File: src/rtl/nes_video_pkg.sv
// Shared frame geometry, writer FSM states and the NES palette (RGB444) for the
// frame buffer write path.
package nes_video_pkg;

  localparam int FB_W = 256;
  localparam int FB_H = 240;

  typedef enum logic [1:0] {IDLE, ACTIVE, DONE} fb_state_t;

  // 2C02 palette reduced to the top nibble of each 8-bit channel.
  localparam logic [11:0] NES_PALETTE [64] = '{
    12'h777, 12'h00F, 12'h00B, 12'h42B, 12'h908, 12'hA02, 12'hA10, 12'h810,
    12'h530, 12'h070, 12'h060, 12'h050, 12'h045, 12'h000, 12'h000, 12'h000,
    12'hBBB, 12'h07F, 12'h05F, 12'h64F, 12'hD0C, 12'hE05, 12'hF30, 12'hE51,
    12'hA70, 12'h0B0, 12'h0A0, 12'h0A4, 12'h088, 12'h000, 12'h000, 12'h000,
    12'hFFF, 12'h3BF, 12'h68F, 12'h97F, 12'hF7F, 12'hF59, 12'hF75, 12'hFA4,
    12'hFB0, 12'hBF1, 12'h5D5, 12'h5F9, 12'h0ED, 12'h777, 12'h000, 12'h000,
    12'hFFF, 12'hAEF, 12'hBBF, 12'hDBF, 12'hFBF, 12'hFAC, 12'hFDB, 12'hFEA,
    12'hFD7, 12'hDF7, 12'hBFB, 12'hBFD, 12'h0FF, 12'hFDF, 12'h000, 12'h000
  };

endpackage

File: src/rtl/nes_palette_rom.sv
// Registered palette lookup: 6-bit NES colour index to RGB444. Holds its output
// when no pixel is being converted.
module nes_palette_rom
  import nes_video_pkg::*;
(
  input  logic        clk,
  input  logic        rst,
  input  logic        en,
  input  logic [5:0]  idx,
  output logic [11:0] rgb
);

  logic [11:0] rgb_d, rgb_q;

  always_comb begin
    rgb_d = rgb_q;
    if (en) rgb_d = NES_PALETTE[idx];
  end

  always_ff @(posedge clk or negedge rst) begin
    if (!rst) rgb_q <= '0;
    else      rgb_q <= rgb_d;
  end

  assign rgb = rgb_q;

endmodule

File: src/rtl/frame_buffer_writer.sv
// Write side of the double-buffered NES frame buffer: accepts the PPU pixel
// stream, converts to RGB444 and writes y*256+x into the bank not on display.
module frame_buffer_writer
  import nes_video_pkg::*;
#(
  parameter int ADDR_W = 20,
  parameter int FB_W   = nes_video_pkg::FB_W,
  parameter int FB_H   = nes_video_pkg::FB_H
) (
  input  logic              clk,
  input  logic              rst,
  input  logic              frame_start,
  input  logic              pix_valid,
  input  logic [5:0]        pix_color,
  output logic              pix_ready,
  output logic              fb_we,
  output logic [ADDR_W-1:0] fb_addr,
  output logic [11:0]       fb_data,
  output logic              fb_bank,
  output logic              frame_done,
  output logic              frame_overrun
);

  fb_state_t         state_d, state_q;
  logic [7:0]        x_d, x_q, y_d, y_q;
  logic              s1_vld_d, s1_vld_q, s1_last_d, s1_last_q;
  logic [5:0]        s1_color_d, s1_color_q;
  logic [15:0]       s1_yx_d, s1_yx_q;
  logic              fb_we_d, fb_we_q, frame_done_d, frame_done_q;
  logic              fb_bank_d, fb_bank_q, frame_overrun_d, frame_overrun_q;
  logic [ADDR_W-1:0] fb_addr_d, fb_addr_q;
  logic              accept, last_pix, eol;

  assign pix_ready = (state_q == ACTIVE) & ~frame_start;
  assign accept    = pix_valid & pix_ready;
  assign eol       = (x_q == 8'(FB_W - 1));
  assign last_pix  = eol && (y_q == 8'(FB_H - 1));

  always_comb begin
    state_d         = state_q;
    x_d             = x_q;
    y_d             = y_q;
    frame_overrun_d = 1'b0;
    s1_vld_d        = accept;
    s1_color_d      = s1_color_q;
    s1_yx_d         = s1_yx_q;
    s1_last_d       = s1_last_q;
    if (frame_start) begin
      frame_overrun_d = (state_q == ACTIVE);
      state_d         = ACTIVE;
      x_d             = 8'd0;
      y_d             = 8'd0;
    end else if (accept) begin
      s1_color_d = pix_color;
      s1_yx_d    = {y_q, x_q};
      s1_last_d  = last_pix;
      if (eol) begin
        x_d = 8'd0;
        y_d = last_pix ? 8'd0 : y_q + 8'd1;
      end else begin
        x_d = x_q + 8'd1;
      end
      if (last_pix) state_d = DONE;
    end
    fb_we_d      = s1_vld_q;
    frame_done_d = s1_vld_q & s1_last_q;
    // Bank bit is taken at S2 so a frame restarted right after DONE already
    // sees the flipped display bank.
    fb_addr_d    = s1_vld_q ? ADDR_W'({~fb_bank_q, s1_yx_q}) : fb_addr_q;
    fb_bank_d    = fb_bank_q ^ frame_done_q;
  end

  always_ff @(posedge clk or negedge rst) begin
    if (!rst) begin
      state_q         <= IDLE;
      x_q             <= '0;
      y_q             <= '0;
      s1_vld_q        <= 1'b0;
      s1_color_q      <= '0;
      s1_yx_q         <= '0;
      s1_last_q       <= 1'b0;
      fb_we_q         <= 1'b0;
      fb_addr_q       <= '0;
      frame_done_q    <= 1'b0;
      fb_bank_q       <= 1'b0;
      frame_overrun_q <= 1'b0;
    end else begin
      state_q         <= state_d;
      x_q             <= x_d;
      y_q             <= y_d;
      s1_vld_q        <= s1_vld_d;
      s1_color_q      <= s1_color_d;
      s1_yx_q         <= s1_yx_d;
      s1_last_q       <= s1_last_d;
      fb_we_q         <= fb_we_d;
      fb_addr_q       <= fb_addr_d;
      frame_done_q    <= frame_done_d;
      fb_bank_q       <= fb_bank_d;
      frame_overrun_q <= frame_overrun_d;
    end
  end

  nes_palette_rom u_palette (
    .clk (clk),
    .rst (rst),
    .en  (s1_vld_q),
    .idx (s1_color_q),
    .rgb (fb_data)
  );

  assign fb_we         = fb_we_q;
  assign fb_addr       = fb_addr_q;
  assign frame_done    = frame_done_q;
  assign fb_bank       = fb_bank_q;
  assign frame_overrun = frame_overrun_q;

endmodule
File: config.mk
export PLATFORM = ihp-sg13g2
export DESIGN_NAME = frame_buffer_writer
export DESIGN_NICKNAME = d
export VERILOG_FILES = /design/src/rtl/nes_video_pkg.sv /design/src/rtl/nes_palette_rom.sv /design/src/rtl/frame_buffer_writer.sv
export SDC_FILE = /design/constraint.sdc
export NUM_CORES = 1
export LEC_CHECK = 0
export ABC_AREA = 1
export BUFFER_PORTS_ARGS = -buffer_cell sg13g2_buf_4
export CORE_MARGIN = 25
export CORE_UTILIZATION = 55
export DETAILED_ROUTE_END_ITERATION = 12
export GPL_TIMING_DRIVEN = 0
export PLACE_DENSITY = 0.85
export SLEW_MARGIN = 30
export SYNTH_ARGS = -nofsm -noshare
export SYNTH_HDL_FRONTEND = slang
export SYNTH_HIERARCHICAL = 1
export SYNTH_SLANG_ARGS = --single-unit
File: constraint.sdc
create_clock -name clk -period 1.4 [get_ports clk]
set_clock_uncertainty 0.15 [all_clocks]
set_input_delay 0.14 -clock clk [delete_from_list [all_inputs] [get_ports clk]]
set_output_delay 0.14 -clock clk [all_outputs]
set_load 0.01 [all_outputs]
==> results of run 1 <==
[power groups by stage]
stage               Sequential, uW  Clock [uW]  Combinational (uW)
finish                        3300        1440                1100
global route                  3320        1540                1200
CTS                           3300        1460                1050
detailed placement            3320           0                1030
global placement              3310           0                 972
floorplan                     3330           0                 551
[flip-flops by register name, summed over array words and instances, names as in the netlist]
signal and count:
fb_we_d 1, u_palette/rgb 12, fb_bank 1, x_q 8
s1_yx_q 16, state_q 2, fb_addr 17, frame_done 1
fb_we 1, frame_overrun 1, s1_color_q 6, y_q 8
s1_last_q 1
[Yosys cell counts]
cell              n  area share [%]
sg13g2_o21ai_1   25             3.2
sg13g2_and2_1     1            0.13
sg13g2_nor2_2     9             1.4
sg13g2_nand3_1   23             2.9
sg13g2_nor2_1    63             6.4
sg13g2_a21oi_2    1            0.20
sg13g2_nand2b_1   6            0.77
sg13g2_buf_2      1            0.13
sg13g2_nor4_1     1            0.15
sg13g2_tielo      1            0.10
sg13g2_inv_1     45             3.4
sg13g2_buf_4      3            0.61
sg13g2_nand4_1    3            0.46
sg13g2_buf_1     11             1.1
sg13g2_nor3_2     1            0.23
sg13g2_a21o_1     2            0.36
sg13g2_inv_4      3            0.46
sg13g2_inv_2      3            0.31
sg13g2_dfrbpq_1  75              52
sg13g2_nand3b_1   1            0.18
sg13g2_buf_8      4             1.3
sg13g2_nor2b_1   10             1.3
sg13g2_nand2_1   75             7.7
sg13g2_a21oi_1   50             6.4
sg13g2_nand2_2   11             1.7
sg13g2_xor2_1     1            0.20
sg13g2_a221oi_1   1            0.20
sg13g2_nor3_1     8             1.0
sg13g2_buf_16     1            0.64
sg13g2_a22oi_1    3            0.46
sg13g2_mux2_1    19             4.9
[kinds of logic (layout without fill, tap and decap cells)]
kind of cell | after synthesis | in the layout | synth area share [%]
AO/OA/AOI/OAI | 82 | 82 | 10.8
XOR/XNOR | 1 | 1 | 0.204
buffers and inverters | 71 | 188 | 8.04
flip-flops | 75 | 75 | 51.7
multiplexers | 19 | 19 | 4.85
other | 1 | 3 | 0.102
AND/OR/NAND/NOR | 212 | 212 | 24.3
[per-layer routing]
| layer | up-vias | GRT usage (%) | part of all wire (%) |
|---|---|---|---|
| Metal5 | - | 0 | 0.36 |
| Metal3 | 160 | 11.8 | 43 |
| Metal1 | 1785 | - | - |
| Metal4 | 6 | 0.137 | 6.9 |
| Metal2 | 1656 | 19.5 | 49 |
[repair_timing]
action / in CTS / in global routing
cloned: 0 / 0
hold buffers: 7 / 0
pin swaps: 4 / 6
resized for setup: 10 / 20
endpoints found under the setup margin: 35 / 48
setup buffers: 4 / 10
endpoints found under the hold margin: 8 / 0
[stage by stage]
stage / cell area [sq um] / instances / setup TNS [ns]
global route: 8700 / 580 / -0.0972
global placement: 7750 / 506 / -0.132
finish: 8700 / 580 / 0
CTS: 8550 / 570 / 0
floorplan: 7120 / 463 / 0
detailed placement: 7970 / 537 / -4.50
[critical path: cells and delay by family, from the launching register on]
| family | cells | cell delay, ns |
|---|---|---|
| buf+inv | 5 | 0.40 |
| simple gates | 3 | 0.30 |
| flops | 1 | 0.19 |
| compound gates | 3 | 0.19 |
[worst paths after layout]
kind                                           endpoint  slack [ns]  cells past startpoint
setup / recovery           u_palette/rgb[0]$_DFFE_PN0P_        0.05                     11
hold / removal                   s1_yx_q[5]$_DFFE_PN0P_        0.03                      5
setup reg to reg           u_palette/rgb[0]$_DFFE_PN0P_        0.05                     11
hold reg to reg                       fb_bank$_DFF_PN0_        0.12                      1
max in group asynchronous            y_q[0]$_DFFE_PN0P_        0.30                      5
min in group asynchronous       s1_yx_q[14]$_DFFE_PN0P_        0.18                      3
[layout make-up]
type,instances,area share [%]
clock buffer,17,4.50
clock inverter,5,0.313
inverter,51,3.44
buffer,20,3.15
multi-input combinational,314,33.2
tie,3,0.250
timing repair buffer,95,12.8
sequential,75,42.3
==> results list, run 1 <==
- Relative contribution of combinational cells to total power: 18.9%
- IR analysis of the VDD net gives a maximum drop of 0.00753 V.
* Clock-pin slew on the worst setup and hold paths: 0.03 ns
- Cell internal power was estimated by the tool at 4580 uW.
- Minimum period implied by the final worst setup slack: 1.35 ns
- Vertical extent of the die: 164 microns
- In this run the mean area of a mapped cell was 15.4 sq um.
* Total setup violations reported at the end of the flow: 0
* Signal arrival time at the worst endpoint: 1.41 ns
* Number of max-slew violations in the final report: 0
- In the routed design, unresolved DRC markers number 0.
- Most frequent cells in the layout: sg13g2_nand2_1, sg13g2_dfrbpq_1, sg13g2_nor2_1, sg13g2_buf_4, sg13g2_inv_1
- Metal3 wirelength from detailed routing: 6440 microns
* Minimum setup slack in the final design: 0.0513 ns
- Flop pwr share: 56.5%
- After filler insertion, the fill cell instance count of the layout stands at 560.
- For this run the aggregate overflow at the end of global routing stands at 0.
- For this design, the sink count on the clock tree is 75.
- Power density relative to cell area: 670 nW/um^2
- Summed over all nets, the switching power comes to 1250 uW.
- Cell-by-cell trace of the critical path: buf_8 > buf_4 > inv_4 > buf_8 > buf_4 > nand2_2 > nor2_2 > a21oi_2 > o21ai_1 > nor2_1 > a21oi_1
- Summing all flip-flop and latch instances after layout gives 3680 sq um.
- Critical register-to-register path startpoint: s1_color_q[5]$_DFFE_PN0P_
- Initial cell density of the core: 57.5%
- Clock buffers created by TritonCTS: 17
* Worst-Margin Slew: 0.235 ns
- Crit. End Element: flip-flop
* Area Overhead vs Synth: 22.5%
* Most frequent standard cell in the layout excluding fill and tap cells: sg13g2_nand2_1
- First-pass GRT wire length: 23,100 microns
- Number of nets in the finished design: 587
- Buffers placed on the I/O ports in this run total 43.
- The clock passes through at most 2 buffers.
- Fmax achieved: 741 MHz
* Hold Path Class: in2reg
* Final hold violation count: 0
- Crit Path Max Fanout: 8
- In this run, the clock network consumes 24.6% of the power.
- Rows: 29
* Yosys warning count: 4
* Half-perimeter wire length of the detailed placement result: 11,000 microns
- Max-cap violations in this run came to 0.
* Cell count after synthesis: 461
* Failing checks: max-fanout violations
- 47 I/O pins were placed.
* Synth Cell Area: 7110 sq um
- Pin count of the biggest net entering global routing: 17
- Clock latency on the worst-skew pair, taken at its later pin, is 0.33 ns.
- Data required time of the worst path: 1.46 ns
- The via count of the first global-routing pass was 3,528.
* Fraction of final layout cells sized beyond drive strength 1: 21.0%
* Initial DRC count: 355
- Dividing the detail-routed wire length by the instance count gives 25.6 microns.
* Die span in x: 164 microns
- Before antenna repair, the detailed router went through 6 iterations.
* Post-synthesis cell type count: 31
- In this run the most critical hold path is launched from frame_start.
- Once detail routing completed, the nets flagged for antenna violations numbered 0.
- Power, Total: 5830 uW
- CTS tree: done
* Master cell of the clock root buffer: sg13g2_buf_4
- Switching share of power: 21.5%
* Level count of the clock H-tree: 4
* Diodes inserted: 0
- On the critical path, the stage with the largest delay is an instance of sg13g2_dfrbpq_2.
- # Taps: 0
* Number of antenna violations at the first check in global routing: 0
- Post-route worst hold slack: 0.0349 ns
- All-layer global routing usage: 7.63%
- The critical path starts at s1_color_q[5]$_DFFE_PN0P_.
* Startpoint types: flip-flop
* Result of the run: finished with violations
- Via-to-Cell Ratio: 6.22
* Final core utilization: 70.4%
* Number of max-fanout violations in the final report: 1
- Total of flip-flops plus latches after synthesis: 75
- Summing all multi-input logic gate instances after layout gives 2890 sq um.
- Routed length on Metal4: 1020 microns
- After detailed routing, the total wire length is 14,800 microns.
- Dividing the final minimum period by the clock period gives 96.3%.
- Vias after detailed routing: 3,607
* Die Area: 26,800 sq um
- Worst max-slew margin expressed relative to the limit: 90.6%
- After synthesis, flip-flops and latches occupy 51.7% of the total area.
- On the worst path, the slowest cell contributes a delay of 0.19 ns.
- Metal2 Routed Length: 7310 microns
- The core region is 12,400 sq um.
* Routability-driven placement congestion ratio: 0.497
- Worst slack after detailed placement: -0.288 ns
- LEAKAGE: 0.295 uW
* Category of the critical setup timing path: reg2reg
Power figures use the tool's default switching activity.
==> run 2: changes to the inputs <==
--- a/config.mk
+++ b/config.mk
@@ -7,6 +7,7 @@
 export LEC_CHECK = 0
 export ABC_AREA = 1
 export BUFFER_PORTS_ARGS = -buffer_cell sg13g2_buf_4
+export CORE_ASPECT_RATIO = 1.25
 export CORE_MARGIN = 25
 export CORE_UTILIZATION = 55
 export DETAILED_ROUTE_END_ITERATION = 12
==> run 2 against run 1 <==
Against the previous run: first-iteration DRC count fell by 5.1%; flip-flop and latch count did not move; sequential share of layout area barely moved; routed wire length rose by 5.2%; final cell count did not move; via count rose by 5.0%; global-route usage rose by 0.25 points; highest routed layer unchanged; critical path type unchanged; combinational power barely moved; maximum frequency fell by 0.56%; critical path depth did not move; clock power barely moved; the flow still finishes with violations (max-fanout violations); register-to-register slack barely moved.
==> results list, run 2 (synthesis results as in run 1) <==
* Pin count of the biggest net entering global routing: 17 (unchanged)
- Vias after detailed routing: 3,789 (+5.0%)
* Clock latency of the later-clocked register in the worst-skew pair: 0.33 ns (about the same)
* Fin crit share: 96.9% (+0.55 points)
- The via count of the first global-routing pass came to 3,533 (+0.14%).
* Rows: 33 (+14%)
- The logic gate share of total power is 18.8% (about the same).
- The power density normalized to cell area was 669 nW/um^2 (-0.10%).
- Worst slack after detailed placement: -0.224 ns (+0.0646 ns)
* Startpoint types: flip-flop
- Clock Sinks: 75 (unchanged)
- Count of filler cells inserted in the layout: 573 (+2.3%)
- Clock buffers created by TritonCTS: 17 (unchanged)
- The count of inserted tapcells was 0 (unchanged).
- Number of search-and-repair iterations in the first detailed-routing pass: 4 (-2)
- The average routed wire per standard cell was 26.9 microns (+5.2%).
- The net switching power figure came to 1260 uW (+0.22%).
* Detailed-route DRC error count: 0 (unchanged)
- The number of pins with negative max-slew slack in the final report came to 0 (unchanged).
- The area of the die came to 26,900 sq um (+0.26%).
- Number of nets in the finished design: 587 (unchanged)
- The initial antenna violation count is 0 (unchanged).
- Result of the run: finished with violations
- The number of port buffers was 43 (unchanged).
* I/O pin cnt: 47 (unchanged)
* Minimum period implied by the final worst setup slack: 1.36 ns (+0.00765 ns)
- Die span in x: 152 microns (-7.3%)
- CTS tree: done
- The flip-flop count of the largest register, all copies and words added came to 17 (unchanged).
- Internal power component: 4580 uW (about the same)
- The total setup violations reported at the end of the flow came to 0 (unchanged).
- The total track usage is 7.88% (+0.25 points).
- The maximum fanout encountered on the critical timing path was 8 (unchanged).
- The residual overflow from global routing is 0 (unchanged).
* Worst-Margin Slew: 0.248 ns (+0.0135 ns)
- ANT nets after route: 0 (unchanged)
- Max-cap viol count: 0 (unchanged)
* Routability-driven placement congestion ratio: 0.473 (-4.8%)
- The proportion of total power due to net switching came to 21.6% (+0.039 points).
- The final antenna diode count came to 0 (unchanged).
- The number of vias per cell came to 6.53 (+5.0%).
- The sequential share of power is 56.6% (about the same).
- The worst setup path is captured at a flip-flop.
- First-pass GRT wire length: 24,100 microns (+4.5%)
- The sequential standard cell area came to 3680 sq um (about the same).
* Minimum setup slack in the final design: 0.0436 ns (-0.00765 ns)
- The clock power share came to 24.6% (about the same).
- In this run the worst hold path is classified as in2async.
- The area of the core is 12,600 sq um (+1.7%).
* Data required time of the worst path: 1.46 ns (about the same)
* Initial cell density of the core: 56.5% (-0.95 points)
- Level count of the clock H-tree: 4 (unchanged)
- Most frequent standard cell in the layout excluding fill and tap cells: sg13g2_nand2_1
* Worst max-slew margin expressed relative to the limit: 90.1% (-0.54 points)
- Vertical extent of the die: 177 microns (+8.2%)
- The data arrival time of the critical path is 1.42 ns (about the same).
- Clock-pin slew on the worst setup and hold paths: 0.03 ns (about the same)
* Half-perimeter wire length of the detailed placement result: 11,500 microns (+4.4%)
* Peak ir drop on the vdd network: 0.00673 V (-11%)
- Area Overhead vs Synth: 22.6%
- The leakage power of the design was 0.308 uW (+4.5%).
- The final count of hold timing violations is 0 (unchanged).
- The multi-input combinational cell area was 2870 sq um (-0.75%).
- Most frequent cells in the layout: sg13g2_nand2_1, sg13g2_dfrbpq_1, sg13g2_nor2_1, sg13g2_buf_4
* Total Routed Length: 15,600 microns (+5.2%)
- The final core utilization came to 69.3% (-1.1 points).
* Fraction of final layout cells sized beyond drive strength 1: 20.7% (-0.34 points)
* Category of the critical setup timing path: reg2reg
- Number of max-fanout violations in the final report: 1 (unchanged)
- The initial detailed-routing violation count is 337 (-5.1%).
- The peak clock frequency supported by timing was 737 MHz (-0.56%).
* Failing checks: max-fanout violations
* Master cell of the clock root buffer: sg13g2_buf_4
- Maximum buffer depth of the clock tree: 2 (unchanged)
-- run 2: power groups by stage --
stage | Sequential (uW) | Clock (uW) | Combinational [uW]
floorplan | 3330 | 0 | 551
global placement | 3320 | 0 | 976
detailed placement | 3330 | 0 | 1030
CTS | 3300 | 1460 | 1060
global route | 3330 | 1540 | 1200
finish | 3300 | 1430 | 1100
-- run 2: area by class of cell --
type / instances / share of cell area (%)
buffer: 20 / 3.14
clock buffer: 17 / 4.50
tie: 3 / 0.250
sequential: 75 / 42.3
multi-input combinational: 314 / 33.0
inverter: 51 / 3.43
clock inverter: 5 / 0.312
timing repair buffer: 95 / 13.2
-- run 2: metrics by stage --
step	power [uW]	setup TNS [ns]	cells	hold slack, ns	cell area (sq um)
final	5840	0	580	0.00404	8720
after global routing	6070	-0.132	580	0.0114	8720
after CTS	5830	0	570	0.00398	8570
after detailed placement	4360	-3.25	537	0.111	7970
after global placement	4290	-0.0572	506	0.106	7750
after floorplan	3880	0	463	0.0870	7120
-- run 2: path summary, 6_finish.rpt --
kind                                           start                            end  slack [ns]  cells after the start
setup reg to reg           s1_color_q[5]$_DFFE_PN0P_   u_palette/rgb[9]$_DFFE_PN0P_        0.04                     11
setup / recovery           s1_color_q[5]$_DFFE_PN0P_   u_palette/rgb[9]$_DFFE_PN0P_        0.04                     11
min in group clk                         frame_start             y_q[5]$_DFFE_PN0P_        0.03                      5
hold / removal                                   rst  u_palette/rgb[11]$_DFFE_PN0P_       0.004                      2
max in group asynchronous                        rst          s1_last_q$_DFFE_PN0P_        0.35                      5
hold reg to reg                 frame_done$_DFF_PN0_              fb_bank$_DFF_PN0_        0.12                      1
-- run 2: worst max-delay path, cell delays in order (launching register included) --
cell,delay [ns]
sg13g2_dfrbpq_2,0.19
sg13g2_buf_8,0.08
sg13g2_buf_8,0.09
sg13g2_inv_4,0.03
sg13g2_buf_8,0.07
sg13g2_buf_4,0.11
sg13g2_nand2_2,0.12
sg13g2_nor2_2,0.12
sg13g2_nand2b_1,0.10
sg13g2_nand3_1,0.06
sg13g2_nor2b_1,0.04
sg13g2_a21oi_1,0.06
-- run 2: metal layers --
| metal | up-vias | routed length (microns) | global-route usage, % |
|---|---|---|---|
| Metal4 | 9 | 1550 | 0.512 |
| Metal2 | 1728 | 8460 | 22.8 |
| Metal1 | 1784 | - | - |
| Metal3 | 268 | 5540 | 9.93 |
| Metal5 | - | 50 | 0 |
-- run 2: what timing repair did --
action | in CTS | in global routing
pin swaps | 3 | 7
gates resized for setup | 12 | 19
endpoints found under the setup margin | 38 | 39
endpoints found under the hold margin | 8 | 0
hold buffers | 8 | 0
setup buffers | 3 | 10
